==> src/rtl/serial_addsub_if.sv <==
// Request/response bundle for the serial add/subtract unit.
// The requester drives operands and start; the unit returns the result and NZCV flags.
interface serial_addsub_if #(
  parameter int WIDTH = 64
);
  logic             start;
  logic             sub;
  logic [WIDTH-1:0] A;
  logic [WIDTH-1:0] B;
  logic             busy;
  logic             done;
  logic [WIDTH-1:0] result;
  logic             negative;
  logic             zero;
  logic             carry_out;
  logic             overflow;

  modport master (
    output start, sub, A, B,
    input  busy, done, result,
    input  negative, zero, carry_out, overflow
  );

  modport slave (
    input  start, sub, A, B,
    output busy, done, result,
    output negative, zero, carry_out, overflow
  );
endinterface

==> src/rtl/serial_addsub.sv <==
// Multi-cycle add/subtract built from a short chain of full-adder cells.
// It processes BITS_PER_CYCLE bits per clock, LSB first, and reports ARM-style NZCV flags.
module adder1 (
  input  logic a_i,
  input  logic b_i,
  input  logic cin_i,
  output logic s_o,
  output logic cout_o
);
  assign s_o    = a_i ^ b_i ^ cin_i;
  assign cout_o = (a_i & b_i) | (cin_i & (a_i ^ b_i));
endmodule

module serial_addsub #(
  parameter int WIDTH          = 64,
  parameter int BITS_PER_CYCLE = 1
) (
  input  logic           clk,
  input  logic           reset,
  serial_addsub_if.slave bus
);
  localparam int BPC   = BITS_PER_CYCLE;
  localparam int STEPS = WIDTH / BPC;
  localparam int CW    = (STEPS > 1) ? $clog2(STEPS) : 1;

  typedef enum logic [1:0] {
    IDLE = 2'd0,
    RUN  = 2'd1,
    DONE = 2'd2
  } state_e;

  state_e               state_q, state_d;
  logic [WIDTH-1:0]     opa_q, opa_d;
  logic [WIDTH-1:0]     opb_q, opb_d;
  logic [WIDTH-BPC-1:0] acc_q, acc_d;
  logic [WIDTH-1:0]     res_q, res_d;
  logic                 carry_q, carry_d;
  logic [CW-1:0]        cnt_q, cnt_d;
  logic [3:0]           nzcv_q, nzcv_d;

  logic [BPC:0]         c;
  logic [BPC-1:0]       s;
  logic [WIDTH-1:0]     full;
  logic                 last;

  assign c[0] = carry_q;

  for (genvar i = 0; i < BPC; i++) begin : g_chain
    adder1 u_fa (
      .a_i    (opa_q[i]),
      .b_i    (opb_q[i]),
      .cin_i  (c[i]),
      .s_o    (s[i]),
      .cout_o (c[i+1])
    );
  end

  // Operands shift right each step; sums enter the shadow from the top.
  assign full = {s, acc_q};
  assign last = (cnt_q == CW'(STEPS - 1));

  always_comb begin
    state_d = state_q;
    opa_d   = opa_q;
    opb_d   = opb_q;
    acc_d   = acc_q;
    res_d   = res_q;
    carry_d = carry_q;
    cnt_d   = cnt_q;
    nzcv_d  = nzcv_q;
    unique case (state_q)
      IDLE, DONE: begin
        state_d = IDLE;
        if (bus.start) begin
          state_d = RUN;
          opa_d   = bus.A;
          opb_d   = bus.sub ? ~bus.B : bus.B;
          carry_d = bus.sub;
          cnt_d   = '0;
        end
      end
      RUN: begin
        opa_d   = opa_q >> BPC;
        opb_d   = opb_q >> BPC;
        acc_d   = full[WIDTH-1:BPC];
        carry_d = c[BPC];
        cnt_d   = cnt_q + 1'b1;
        if (last) begin
          state_d = DONE;
          cnt_d   = '0;
          res_d   = full;
          // Low operand bits now hold the original MSB slice.
          nzcv_d  = {s[BPC-1],
                     (full == '0),
                     c[BPC],
                     opa_q[BPC-1] ^ opb_q[BPC-1]
                       ^ s[BPC-1] ^ c[BPC]};
        end
      end
      default: state_d = IDLE;
    endcase
  end

  always_ff @(posedge clk) begin
    if (reset) begin
      state_q <= IDLE;
      opa_q   <= '0;
      opb_q   <= '0;
      acc_q   <= '0;
      res_q   <= '0;
      carry_q <= 1'b0;
      cnt_q   <= '0;
      nzcv_q  <= '0;
    end else begin
      state_q <= state_d;
      opa_q   <= opa_d;
      opb_q   <= opb_d;
      acc_q   <= acc_d;
      res_q   <= res_d;
      carry_q <= carry_d;
      cnt_q   <= cnt_d;
      nzcv_q  <= nzcv_d;
    end
  end

  assign bus.busy      = (state_q == RUN);
  assign bus.done      = (state_q == DONE);
  assign bus.result    = res_q;
  assign bus.negative  = nzcv_q[3];
  assign bus.zero      = nzcv_q[2];
  assign bus.carry_out = nzcv_q[1];
  assign bus.overflow  = nzcv_q[0];
endmodule

==> src/flat_wrapper.sv <==
// flat-port wrapper written by rule: the top's interface ports become plain ports
module serial_addsub_flat 
#(
  parameter int WIDTH          = 64,
  parameter int BITS_PER_CYCLE = 1
)
  (clk, reset, bus_start, bus_sub, bus_A, bus_B, bus_busy, bus_done, bus_result, bus_negative, bus_zero, bus_carry_out, bus_overflow);
  serial_addsub_if #(.WIDTH(WIDTH)) bus_i ();
  input  logic clk;
  input  logic reset;
  input wire logic [$bits(bus_i.start)-1:0] bus_start;
  input wire logic [$bits(bus_i.sub)-1:0] bus_sub;
  input wire logic [$bits(bus_i.A)-1:0] bus_A;
  input wire logic [$bits(bus_i.B)-1:0] bus_B;
  output wire logic [$bits(bus_i.busy)-1:0] bus_busy;
  output wire logic [$bits(bus_i.done)-1:0] bus_done;
  output wire logic [$bits(bus_i.result)-1:0] bus_result;
  output wire logic [$bits(bus_i.negative)-1:0] bus_negative;
  output wire logic [$bits(bus_i.zero)-1:0] bus_zero;
  output wire logic [$bits(bus_i.carry_out)-1:0] bus_carry_out;
  output wire logic [$bits(bus_i.overflow)-1:0] bus_overflow;
  assign bus_i.start = bus_start;
  assign bus_i.sub = bus_sub;
  assign bus_i.A = bus_A;
  assign bus_i.B = bus_B;
  assign bus_busy = bus_i.busy;
  assign bus_done = bus_i.done;
  assign bus_result = bus_i.result;
  assign bus_negative = bus_i.negative;
  assign bus_zero = bus_i.zero;
  assign bus_carry_out = bus_i.carry_out;
  assign bus_overflow = bus_i.overflow;
  serial_addsub #(.WIDTH(WIDTH), .BITS_PER_CYCLE(BITS_PER_CYCLE)) u_core (.clk(clk), .reset(reset), .bus(bus_i));
endmodule
==> config.mk <==
export PLATFORM = asap7
export DESIGN_NAME = serial_addsub_flat
export DESIGN_NICKNAME = d
export VERILOG_FILES = /design/src/rtl/serial_addsub_if.sv /design/src/rtl/serial_addsub.sv /design/src/flat_wrapper.sv
export SDC_FILE = /design/constraint.sdc
export NUM_CORES = 1
export LEC_CHECK = 0
export ABC_AREA = 1
export BUFFER_PORTS_ARGS = -buffer_cell BUFx4_ASAP7_75t_R
export CAP_MARGIN = 15
export CORE_MARGIN = 1.5
export CORE_UTILIZATION = 40
export CORNER = BC
export CTS_CLUSTER_SIZE = 28
export DETAILED_ROUTE_END_ITERATION = 10
export GPL_TIMING_DRIVEN = 0
export SYNTH_ARGS = -nofsm -noshare
export SYNTH_HDL_FRONTEND = slang
export SYNTH_SLANG_ARGS = --single-unit
export TNS_END_PERCENT = 30
==> constraint.sdc <==
# times in ps, capacitances in fF
create_clock -name clk -period 180 [get_ports clk]
set_clock_uncertainty 10 [all_clocks]
set_input_delay 0 -clock clk [delete_from_list [all_inputs] [get_ports clk]]
set_output_delay 0 -clock clk [all_outputs]
set_load 1 [all_outputs]
==> Word-level counts from Yosys, hierarchy flattened <==
Cells that the tools add are included.
{ "classes": {"add_sub_neg": 1, "n_eq_ne": 5, "mux": 13, "bitwise_logic": 8, "reduce_logical": 6} }
{ "ops": {"columns": ["op", "n"], "rows": [
  ["case mux 64 bit (2 select lines)", 2],
  ["2-to-1 mux 64 bit", 3],
  ["zero test 64 bit", 1],
  ["inverter 64 bit", 1],
  ["2-to-1 mux 6 bit", 2],
  ["case mux 6 bit (2 select lines)", 1],
  ["adder 6 x 1 -> 6 bit (second input constant)", 1],
  ["equality test 6 bit (second input constant)", 1],
  ["case mux 2 bit (2 select lines)", 1],
  ["AND reduction 2 bit", 2],
  ["bitwise XOR 1 bit", 4],
  ["AND 1 bit", 2],
  ["equality test 2 x 1 -> 1 bit (second input constant)", 1],
  ["equality test 2 bit (second input constant)", 1],
  ["zero test 2 bit", 1],
  ["2-to-1 mux 1 bit", 2],
  ["2-to-1 mux 2 bit", 1],
  ["!= test 2 x 1 -> 1 bit (second input constant)", 1],
  ["!= test 2 bit (second input constant)", 1],
  ["case mux 1 bit (2 select lines)", 1],
  ["nonzero test 2 bit", 1],
  ["OR reduction 2 bit", 1],
  ["OR 1 bit", 1]
]} }
{ "totals": {"reg_bits": 268, "in_bits": 132, "output_inout_bits": 70, "elab_cells": 41} }

==> Depth between registers and ports, before layout <==
Gate-level depths: netlist (run 1).
{ "depth": {"ltp_word": 4, "depth_mapped": 9, "ltp_nobuf": 9} }

==> Cells and area by module <==
Synthesis (run 1) repeated with hierarchy kept, for this count alone.
{ "hier_totals": {"hier_cells": 1464, "hier_area_um2": 190.254} }
{ "modules_own_cells": {"columns": ["mod", "instances", "cells_each", "area_each_um2", "seq_area_each_um2"], "rows": [
  ["serial_addsub", 1, 1461, 189.904, 77.857],
  ["adder1", 1, 3, 0.350, 0.000]
]} }

==> Worst setup path after synthesis (run 1) <==
No wires, ideal clock.
{ "synth_timing": {"path_kind": "flip-flop to flip-flop", "start": "reg u_core.carry_q", "end": "reg u_core.nzcv_q[2]", "setup_time_ps": 11.2, "arrival_time_ps": 182.4, "t_required_ps": 158.8, "setup_slack_ps": -23.6, "path_stages_with_launch": 10, "path_buffers": 0, "synth_period_minus_slack_ps": 203.6, "cell_sequence": "DFFHQNx1 INVx1 FAx1 NAND2x1 NOR2x1 NAND2x1 NOR2x1 AND2x2 NAND2x1 AOI21x1"} }
{ "synth_via": {"elab_chain_len": 2} }
{ "synth_rtl": {"columns": ["element", "line", "source"], "rows": [
  ["start, declared", "serial_addsub.sv:37", "logic carry_q, carry_d;"],
  ["start signal, assigned", "serial_addsub.sv:120", "carry_q <= carry_d;"],
  ["bitwise XOR 1 bit", "serial_addsub.sv:10", "assign s_o = a_i ^ b_i ^ cin_i;"],
  ["zero test 64 bit", "serial_addsub.sv:94", "(full == '0),"],
  ["end signal, assigned", "serial_addsub.sv:122", "nzcv_q <= nzcv_d;"],
  ["end, declared", "serial_addsub.sv:39", "logic [3:0] nzcv_q, nzcv_d;"]
]} }
Every way passes these cells.
A chain may end at the register's enable or synchronous reset.

==> Worst setup path in the final report (run 1) <==
{ "layout_timing": {"start": "reg u_core.state_q[0]", "end": "reg u_core.opb_q[29]"} }
{ "layout_via": {"elab_chain_len": 4, "elab_cells_between_ends": 8, "classes_between": "3 x eq/ne; 1 x mux; 4 x reduce/logical"} }
{ "layout_rtl": {"columns": ["element", "line", "source"], "rows": [
  ["start, declared", "serial_addsub.sv:32", "state_e state_q, state_d;"],
  ["start signal, assigned", "serial_addsub.sv:115", "state_q <= state_d;"],
  ["equality test 2 bit / zero test 2 bit (equally long branches)", "serial_addsub.sv:71", "unique case (state_q)"],
  ["OR reduction 2 bit", "serial_addsub.sv:71", null],
  ["!= test 2 bit (no source line) / nonzero test 2 bit (equally long branches)", null, null],
  ["AND reduction 2 bit (no source line)", null, null],
  ["end signal, assigned", "serial_addsub.sv:117", "opb_q <= opb_d;"],
  ["end, declared", "serial_addsub.sv:34", "logic [WIDTH-1:0] opb_q, opb_d;"]
]} }
Parallel ways exist; a longest one is shown, timed or not.

==> metrics, run 1 <==
cell-by-cell listing of the critical path=BUFx3 > AND2x4 > INVx3 > BUFx3 > AOI21x1 > OAI21x1 > AOI21x1; leading post-synthesis cells by instance count=DFFHQNx1_ASAP7_75t_R (267), AOI21x1_ASAP7_75t_R (254), INVx1_ASAP7_75t_R (208), OA21x2_ASAP7_75t_R (133), BUFx2_ASAP7_75t_R (93); number of hold-slack violations in the final timing report=0; grt total ovfl=0; Routability Congestion=0.5373; total of flip-flops plus latches after synthesis=267; Residual DRC=0; P per Cell Area=21550 nW/um^2; yosys synthesis warning count=1; antenna diode instance count=0; CP required=221 ps; clock-pin slew reported for the worst setup and hold paths after clock tree synthesis=14 ps; all-layer global routing usage=8.702%; Placed Instance Area=209.6 sq um; Worst IR Drop VDD=11.79 mV; Final period util=113.2%; net count reported at finish=2360; final setup violation count=247; post-route minimum period=203.8 ps; final total negative setup slack=-3174 ps; startpoint of the most critical setup path=u_core.state_q[0]; most frequent cell after synthesis=DFFHQNx1_ASAP7_75t_R; Critical Path AT=245 ps; count of different cell masters after synthesis=27; share of flip-flops with an asynchronous set or reset=0%; category of the critical setup timing path=reg -> reg; die area=599.0 sq um; overall die height=24.47 um; Fin Hold WS=4.317 ps; DRT Pass-1 Iters=4; max-slew violation total from the final report=0; post-detailed-route wirelength per cell=2.027 um; number of filler cells placed in the layout=2234; total via count after detailed routing=15.61k; failing checks=negative setup slack; vias in the first global route=13.64k; max_slew headroom=83.36%; root buffer cell=BUFx8_ASAP7_75t_R; depth of the CTS H-tree=1; # Max-Cap Violations=0; Leakage Power=167.2 nW; wire length of the first global-routing pass=6924 um; unrepaired setup endpoints after global routing=yes; sequential share of the synthesized area=42.21%; cell type contributing the most total cell area after synthesis=DFFHQNx1_ASAP7_75t_R; mean post-synth cell area=0.1319 sq um; placed cells=1755; transition time at the pin with the least slew margin=53.25 ps; clock sinks=267; least setup slack across all paths after layout=-23.82 ps; share of post-route cells with drive strength above 1=52.66%; total power=5.749 mW; CTS tree=built; Routed Wire Length=4855 um; fin area=266.7 sq um; Top Family by Delay on Critical Path=buffers and inverters; area share of the largest cell type after synthesis=42.21%; total routed wire length on the M2 layer=1972 um; initial standard-cell utilization of the core=40.34%; total nets after synthesis=1531; Std-Cell Rows=79; signed area change from the synthesized netlist to the final layout=44.60%; TritonCTS buffer count=16; maximum number of pins on one net before global-route repair=25; Worst Hold Launch=reset; start of the worst register-to-register path=u_core.state_q[0]; total I/O pin count=202; slowest stage cell on the critical path=DFFHQNx2_ASAP7_75t_R; core area=457.3 sq um; combined buffer and inverter count along the critical path=3; Area contributors post-synth=DFFHQNx1_ASAP7_75t_R (42%), AOI21x1_ASAP7_75t_R (16%), OA21x2_ASAP7_75t_R (7.4%); ys flop type=DFFHQNx1_ASAP7_75t_R; detailed-routed wire length on M3=2376 um; maximum number of buffers from clock root to sink=3; startpoint type of the worst setup path=flip-flop; buffers added on ports=199; hpwl dp=2992 um; delay of the slowest cell on the worst path=47 ps; floorplan die width=24.47 um; residual antenna-violating net count after detailed routing=0; classification of the worst-slack hold path=in -> reg; M4 Wirelength=344 um; post-layout instance count excluding filler cells=2395; outcome=finished with violations; combined area of all synthesized cells=184.5 sq um; Crit Path Max Fanout=10; insertion delay to the later sink of the worst-skew pair=66 ps; maximum achievable frequency=4.906 GHz; endpoint class of the critical path=flip-flop; First DRT Iteration DRCs=203; gate count of the mapped netlist=1398; vias per std cell=6.519
-- worst min-delay path: cells and delay by family --
kind / cells / cell delay, ps
buffers and inverters: 5 / 72
AOI/OAI and AO/OA: 2 / 19
-- worst paths after layout --
path                                         end  slack (ps)  cells past startpoint
worst max register to register  u_core.opb_q[29]         -24                      7
worst min register to register   u_core.acc_q[0]          31                      1
worst max-delay path            u_core.opb_q[29]         -24                      7
worst min-delay path            u_core.acc_q[18]           4                      7
-- registers in the layout, summed over array words and instances (netlist names) --
| signal | cells |
|---|---|
| u_core.carry_q | 1 |
| u_core.opb_q | 64 |
| u_core.opa_q | 64 |
| u_core.bus.result | 63 |
| u_core.nzcv_q | 4 |
| u_core.state_q | 2 |
| u_core.acc_q | 63 |
| u_core.cnt_q | 6 |
-- cell type report --
class / count / area [sq um] / area share [%]
Tap cell: 158 / 4.607 / 1.727
Clock buffer: 28 / 7.086 / 2.656
Inverter: 209 / 9.229 / 3.460
Sequential cell: 267 / 77.87 / 29.19
Timing Repair Buffer: 811 / 66.37 / 24.88
Multi-Input combinational cell: 803 / 88.27 / 33.09
Buffer: 119 / 13.31 / 4.990
-- kinds of logic after synthesis --
kind of cell,count (synthesis),share of synthesized area (%)
buffers and inverters,329,10.12
adder cells (fa/ha/maj),1,0.1107
AND/OR/NAND/NOR,148,7.240
AO/OA/AOI/OAI,650,40.06
XOR/XNOR,3,0.2608
flip-flops,267,42.21
-- what timing repair did --
action | CTS | global route
setup buffers | 20 | 0
hold endpoints to repair | 231 | 96
setup endpoints to repair | 226 | 267
pin swaps | 8 | 2
hold buffers | 363 | 222
resized for setup | 112 | 28
cloned | 7 | 1
-- report_power, final --
group	leakage [nW]	switching (mW)	internal (mW)
clock network	6.91	0.809	1.09
logic	117	0.647	0.685
registers	43.6	0.102	2.42
-- placed cells by master (no fill, tap or decap), types with 4 or more instances in the layout --
cell type,synthesis,layout
OAI21x1_ASAP7_75t_R,64,64
BUFx3_ASAP7_75t_R,12,29
BUFx16f_ASAP7_75t_R,0,14
BUFx4f_ASAP7_75t_R,0,7
AO21x1_ASAP7_75t_R,67,67
BUFx4_ASAP7_75t_R,5,202
DFFHQNx1_ASAP7_75t_R,267,266
NOR2x1_ASAP7_75t_R,25,23
AO32x1_ASAP7_75t_R,66,66
BUFx2_ASAP7_75t_R,93,647
INVx2_ASAP7_75t_R,1,4
OA21x2_ASAP7_75t_R,133,133
BUFx6f_ASAP7_75t_R,0,27
INVx1_ASAP7_75t_R,208,204
AOI22x1_ASAP7_75t_R,63,63
NOR2x2_ASAP7_75t_R,2,5
BUFx5_ASAP7_75t_R,10,10
AOI21x1_ASAP7_75t_R,254,254
BUFx12f_ASAP7_75t_R,0,16
NAND2x1_ASAP7_75t_R,44,44
AND2x2_ASAP7_75t_R,71,70
-- per-stage QoR --
stage / util (%) / setup WS (ps)
global placement: 45.83 / -56.52
CTS: 54.56 / -20.18
floorplan: - / -23.61
detailed placement: 45.83 / -57.45
global route: 58.33 / -29.49
finish: 58.33 / -23.82
-- metal layers --
| metal | vias to the layer above | track usage (%) | share of wire, % |
|---|---|---|---|
| M6 | 0 | 0 | 0 |
| M5 | 0 | 1.942 | 3.3 |
| M7 | - | 0 | 0 |
| M4 | 140 | 1.808 | 7.1 |
| M1 | 6385 | - | - |
| M2 | 8371 | 21.41 | 41 |
| M3 | 718 | 17.20 | 49 |
Power figures use the tool's default switching activity.
==> inputs of run 2 (changes only) <==
==> constraint.sdc (replaced) <==
# times in ps, capacitances in fF
create_clock -name clk -period 240 [get_ports clk]
set_clock_uncertainty 10 [all_clocks]
set_input_delay 0 -clock clk [delete_from_list [all_inputs] [get_ports clk]]
set_output_delay 0 -clock clk [all_outputs]
set_load 1 [all_outputs]
==> metrics, run 2 (same netlist as run 1, synthesis figures left out) <==
depth of the CTS H-tree=1; floorplan die width=24.47 um; setup slack, reg-to-reg=5 ps; endpoint class of the critical path=flip-flop; post-detailed-route wirelength per cell=1.858 um; # Max-Cap Violations=0; depth of the most critical reg-to-reg path=8; vias per std cell=6.386; clock-pin slew reported for the worst setup and hold paths after clock tree synthesis=16 ps; most numerous cell on the critical path=BUFx2_ASAP7_75t_R; DRT Pass-1 Iters=4; residual antenna-violating net count after detailed routing=0; maximum number of buffers from clock root to sink=3; P per Cell Area=16300 nW/um^2; terminus of the critical flop-to-flop path=u_core.opb_q[41]; Worst IR Drop VDD=9.845 mV; TritonCTS buffer count=16; total via count after detailed routing=15.10k; number of filler cells placed in the layout=2368; signed area change from the synthesized netlist to the final layout=40.29%; leading registers by flop count=u_core.opa_q: 64 flops, u_core.opb_q: 64 flops; overall die height=24.47 um; delay of the slowest cell on the worst path=52 ps; root buffer cell=BUFx8_ASAP7_75t_R; net count reported at finish=2332; category of the critical setup timing path=reg -> reg; share of post-route cells with drive strength above 1=51.70%; insertion delay to the later sink of the worst-skew pair=66 ps; setup slack after placement=0.6536 ps; Critical Path AT=281 ps; grt total ovfl=0; vias in the first global route=13.69k; maximum number of pins on one net before global-route repair=25; Routed Wire Length=4395 um; wire length of the first global-routing pass=6651 um; combined buffer and inverter count along the critical path=4; unrepaired setup endpoints after global routing=yes; transition time at the pin with the least slew margin=100.7 ps; Final period util=98.10%; final setup violation count=0; commonest non-fill, non-tap cell in the layout=BUFx2_ASAP7_75t_R; die area=599.0 sq um; max_slew headroom=68.53%; classification of the worst-slack hold path=in -> reg; Routability Congestion=0.5428; Placed Instance Area=209.4 sq um; count of buffers added by post-CTS timing repair for setup=0; CTS tree=built; Hold Crit Endpoint=u_core.opa_q[44]; commonest cells after routing, fill and taps aside=BUFx2_ASAP7_75t_R (677), DFFHQNx1_ASAP7_75t_R (267), AOI21x1_ASAP7_75t_R (254); final total negative setup slack=0 ps; antenna diode instance count=0; Residual DRC=0; startpoint type of the worst setup path=flip-flop; Std-Cell Rows=79; Crit Path Max Fanout=10; cell-by-cell listing of the critical path=AND2x2 > INVx2 > BUFx2 > AOI21x1 > OAI21x1 > BUFx2 > AOI21x1 > BUFx2; maximum achievable frequency=4.247 GHz; fin area=258.8 sq um; core area=457.3 sq um; start of the worst register-to-register path=u_core.state_q[0]; total power=4.217 mW; least setup slack across all paths after layout=4.559 ps; hpwl dp=2980 um; outcome=complete, no violations; all-layer global routing usage=8.329%; post-route minimum period=235.4 ps; slowest stage cell on the critical path=DFFHQNx1_ASAP7_75t_R; CP required=285 ps; Leakage Power=159.6 nW; buffers added on ports=199; initial standard-cell utilization of the core=40.34%; share of the core filled with cells in the final layout=56.59%; Worst Hold Launch=bus_A[44]; clock sinks=267; Min-Delay Path Depth=7; number of hold-slack violations in the final timing report=0; max-slew violation total from the final report=0; First DRT Iteration DRCs=226; total I/O pin count=202; Top Family by Delay on Critical Path=buffers and inverters
## run 2: repair_timing
action / in CTS / in global routing
pin swaps: 0 / 1
endpoints found under the setup margin: 1 / 4
resized for setup: 1 / 2
endpoints found under the hold margin: 237 / 175
hold buffers: 360 / 225
## run 2: worst register-to-register path, delay by kind of cell (launching register included)
family / cells / stage delay [ps]
simple gates: 1 / 28
compound gates: 3 / 41
buf+inv: 4 / 94
flops: 1 / 52
## run 2: layout make-up
cell class	instances	area (sq um)	share of cell area [%]
Timing Repair Buffer	784	62.96	24.33
Multi-Input combinational cell	802	87.95	33.99
Tap cell	158	4.607	1.780
Clock buffer	23	6.269	2.423
Clock inverter	3	0.4957	0.1916
Buffer	119	9.492	3.668
Inverter	209	9.156	3.538
Sequential cell	267	77.86	30.09
## run 2: how the worst max path moves through the flow
| stage | from | end | cells after the start |
|---|---|---|---|
| after floorplan | u_core.carry_q | u_core.nzcv_q[2] | 9 |
| after global placement | u_core.opb_q[0] | u_core.nzcv_q[2] | 9 |
| after detailed placement | u_core.carry_q | u_core.nzcv_q[2] | 9 |
| after CTS | u_core.state_q[0] | bus_busy | 3 |
| after global routing | u_core.opb_q[0] | u_core.nzcv_q[2] | 9 |
| final | u_core.state_q[0] | u_core.opb_q[41] | 8 |
## run 2: report_power, final
part           switching (mW)  internal (mW)
Clock                   0.614          0.739
Sequential             0.0769           1.81
Combinational           0.472          0.501
## run 2: metal layers
metal / routed length (um) / GRT usage [%] / part of all wire (%) / vias to the layer above
M1: - / - / - / 6326
M2: 1833 / 19.93 / 42 / 8055
M3: 2089 / 16.28 / 48 / 598
M4: 311 / 2.352 / 7.1 / 125
M5: 161 / 2.096 / 3.7 / 0
M6: 0 / 0 / 0 / 0
M7: 0 / 0 / 0 / -
## run 2: per-stage QoR
step / instances / hold slack, ps
finish: 2365 / 3.150
global route: 2365 / 1.601
CTS: 2140 / -44.56
detailed placement: 1755 / 13.82
global placement: 1755 / 13.63
floorplan: 1398 / -5.594
==> inputs of run 3 (changes only) <==
--- a/config.mk
+++ b/config.mk
@@ -6,13 +6,13 @@
 export NUM_CORES = 1
 export LEC_CHECK = 0
 export ABC_AREA = 1
-export BUFFER_PORTS_ARGS = -buffer_cell BUFx4_ASAP7_75t_R
 export CAP_MARGIN = 15
 export CORE_MARGIN = 1.5
-export CORE_UTILIZATION = 40
+export CORE_UTILIZATION = 23
 export CORNER = BC
 export CTS_CLUSTER_SIZE = 28
 export DETAILED_ROUTE_END_ITERATION = 10
+export DONT_BUFFER_PORTS = 1
 export GPL_TIMING_DRIVEN = 0
 export SYNTH_ARGS = -nofsm -noshare
 export SYNTH_HDL_FRONTEND = slang
==> metrics, run 3 (same netlist as run 1, synthesis figures left out) <==
signed area change from the synthesized netlist to the final layout=37.72%; clock sinks=267; total power=4.290 mW; buffers added on ports=0; leading registers by flop count=u_core.opa_q: 64 flops, u_core.opb_q: 64 flops; unrepaired setup endpoints after global routing=no; Crit Path Max Fanout=10; CP required=289 ps; hpwl dp=3509 um; Std-Cell Rows=104; setup slack, reg-to-reg=8 ps; final total negative setup slack=0 ps; Hold Crit Endpoint=u_core.opb_q[57]; depth of the CTS H-tree=1; grt total ovfl=0; delay of the slowest cell on the worst path=51 ps; share of the core filled with cells in the final layout=31.97%; wire length of the first global-routing pass=7184 um; endpoint class of the critical path=flip-flop; max_slew headroom=75.05%; depth of the most critical reg-to-reg path=8; overall die height=31.32 um; floorplan die width=31.32 um; maximum achievable frequency=4.312 GHz; share of post-route cells with drive strength above 1=51.06%; post-detailed-route wirelength per cell=2.300 um; failing checks=negative hold slack; Final period util=96.62%; total via count after detailed routing=16.15k; # Max-Cap Violations=0; Placed Instance Area=192.1 sq um; number of filler cells placed in the layout=3326; CTS tree=built; root buffer cell=BUFx8_ASAP7_75t_R; TritonCTS buffer count=17; maximum number of buffers from clock root to sink=3; vias in the first global route=13.03k; final setup violation count=0; clock-pin slew reported for the worst setup and hold paths after clock tree synthesis=13 ps; Fin Hold WS=-35.56 ps; net count reported at finish=2301; DRT Pass-1 Iters=4; Residual DRC=0; Routed Wire Length=5610 um; Worst Hold Launch=bus_B[57]; Leakage Power=148.6 nW; commonest non-fill, non-tap cell in the layout=BUFx2_ASAP7_75t_R; P per Cell Area=16890 nW/um^2; Worst IR Drop VDD=5.064 mV; vias per std cell=6.623; max-slew violation total from the final report=0; startpoint type of the worst setup path=flip-flop; First DRT Iteration DRCs=245; all-layer global routing usage=5.789%; terminus of the critical flop-to-flop path=u_core.opb_q[3]; die area=980.9 sq um; commonest cells after routing, fill and taps aside=BUFx2_ASAP7_75t_R (840), DFFHQNx1_ASAP7_75t_R (267), AOI21x1_ASAP7_75t_R (254); Routability Congestion=0.5541; Min-Delay Path Depth=5; initial standard-cell utilization of the core=23.22%; category of the critical setup timing path=reg -> reg; insertion delay to the later sink of the worst-skew pair=68 ps; post-route minimum period=231.9 ps; most numerous cell on the critical path=BUFx2_ASAP7_75t_R; antenna diode instance count=0; outcome=finished with violations; cell-by-cell listing of the critical path=AND2x2 > INVx2 > BUFx2 > AOI21x1 > OAI21x1 > BUFx2 > AOI21x1 > BUFx2; fin area=254.0 sq um; core area=794.6 sq um; residual antenna-violating net count after detailed routing=0; Critical Path AT=280 ps; maximum number of pins on one net before global-route repair=23; slowest stage cell on the critical path=DFFHQNx1_ASAP7_75t_R; start of the worst register-to-register path=u_core.state_q[0]; transition time at the pin with the least slew margin=79.84 ps; number of hold-slack violations in the final timing report=36; classification of the worst-slack hold path=in -> reg; total I/O pin count=202
-- run 3: changes by cell type in the layout (fill, tap and decap cells not counted) --
cell                      previous run  this run
BUFx12_ASAP7_75t_R                   0         2
BUFx2_ASAP7_75t_R                  677       840
INVx3_ASAP7_75t_R                    2         1
CKINVDCx5p33_ASAP7_75t_R             0         1
BUFx4f_ASAP7_75t_R                   3         6
INVx8_ASAP7_75t_R                    0         1
BUFx24_ASAP7_75t_R                   2         1
CKINVDCx6p67_ASAP7_75t_R             1         0
BUFx4_ASAP7_75t_R                  204         5
BUFx3_ASAP7_75t_R                   13        16
-- run 3: metrics by stage --
step,worst slack [ps],std cells,hold WS [ps]
floorplan,36.39,1398,-5.594
global placement,-16.90,1659,-4.821
detailed placement,-14.34,1659,-4.715
CTS,8.166,2031,-63.80
global route,1.053,2439,-38.09
finish,8.105,2439,-35.56
-- run 3: power by group --
| part | internal (mW) | switching, mW | total, mW |
|---|---|---|---|
| Clock | 0.772 | 0.644 | 1.42 |
| Combinational | 0.481 | 0.501 | 0.981 |
| Sequential | 1.81 | 0.0787 | 1.89 |
-- run 3: cell type report --
class,count,area (sq um),share of cell area [%]
multi-input cells,802,87.95,34.62
well taps,261,7.611,2.996
repair buffers,751,54.78,21.56
flip-flops and latches,267,77.86,30.65
clock inverters,3,0.5395,0.2124
clock buffers,26,6.619,2.606
inverters,209,9.156,3.604
plain buffers,120,9.535,3.753
-- run 3: timing repair --
item	CTS	global route
gates resized for setup	2	0
setup endpoints to repair	2	0
hold buffers	341	408
setup buffers	2	0
hold endpoints to repair	210	128
-- run 3: worst max-delay path: cells and delay by family (launching register included) --
family          cells  cell delay [ps]
compound gates      3               36
flops               1               51
buf+inv             4               91
simple gates        1               29
-- run 3: worst max-delay path by stage --
stage,slack [ps],from,endpoint,cells after the start
floorplan,36,u_core.carry_q,u_core.nzcv_q[2],9
global placement,-17,u_core.opb_q[0],u_core.nzcv_q[2],9
detailed placement,-14,u_core.opb_q[0],u_core.nzcv_q[2],9
CTS,8,u_core.state_q[0],bus_busy,3
global route,1,u_core.state_q[0],bus_busy,3
finish,8,u_core.state_q[0],u_core.opb_q[3],8
-- run 3: layer usage --
layer / track usage (%) / vias to the layer above / wire length (um)
M1: - / 6266 / -
M2: 12.73 / 8629 / 1994
M3: 11.46 / 1051 / 2789
M4: 2.310 / 207 / 566
M5: 1.726 / 0 / 260
M6: 0 / 0 / 0
M7: 0 / - / 0
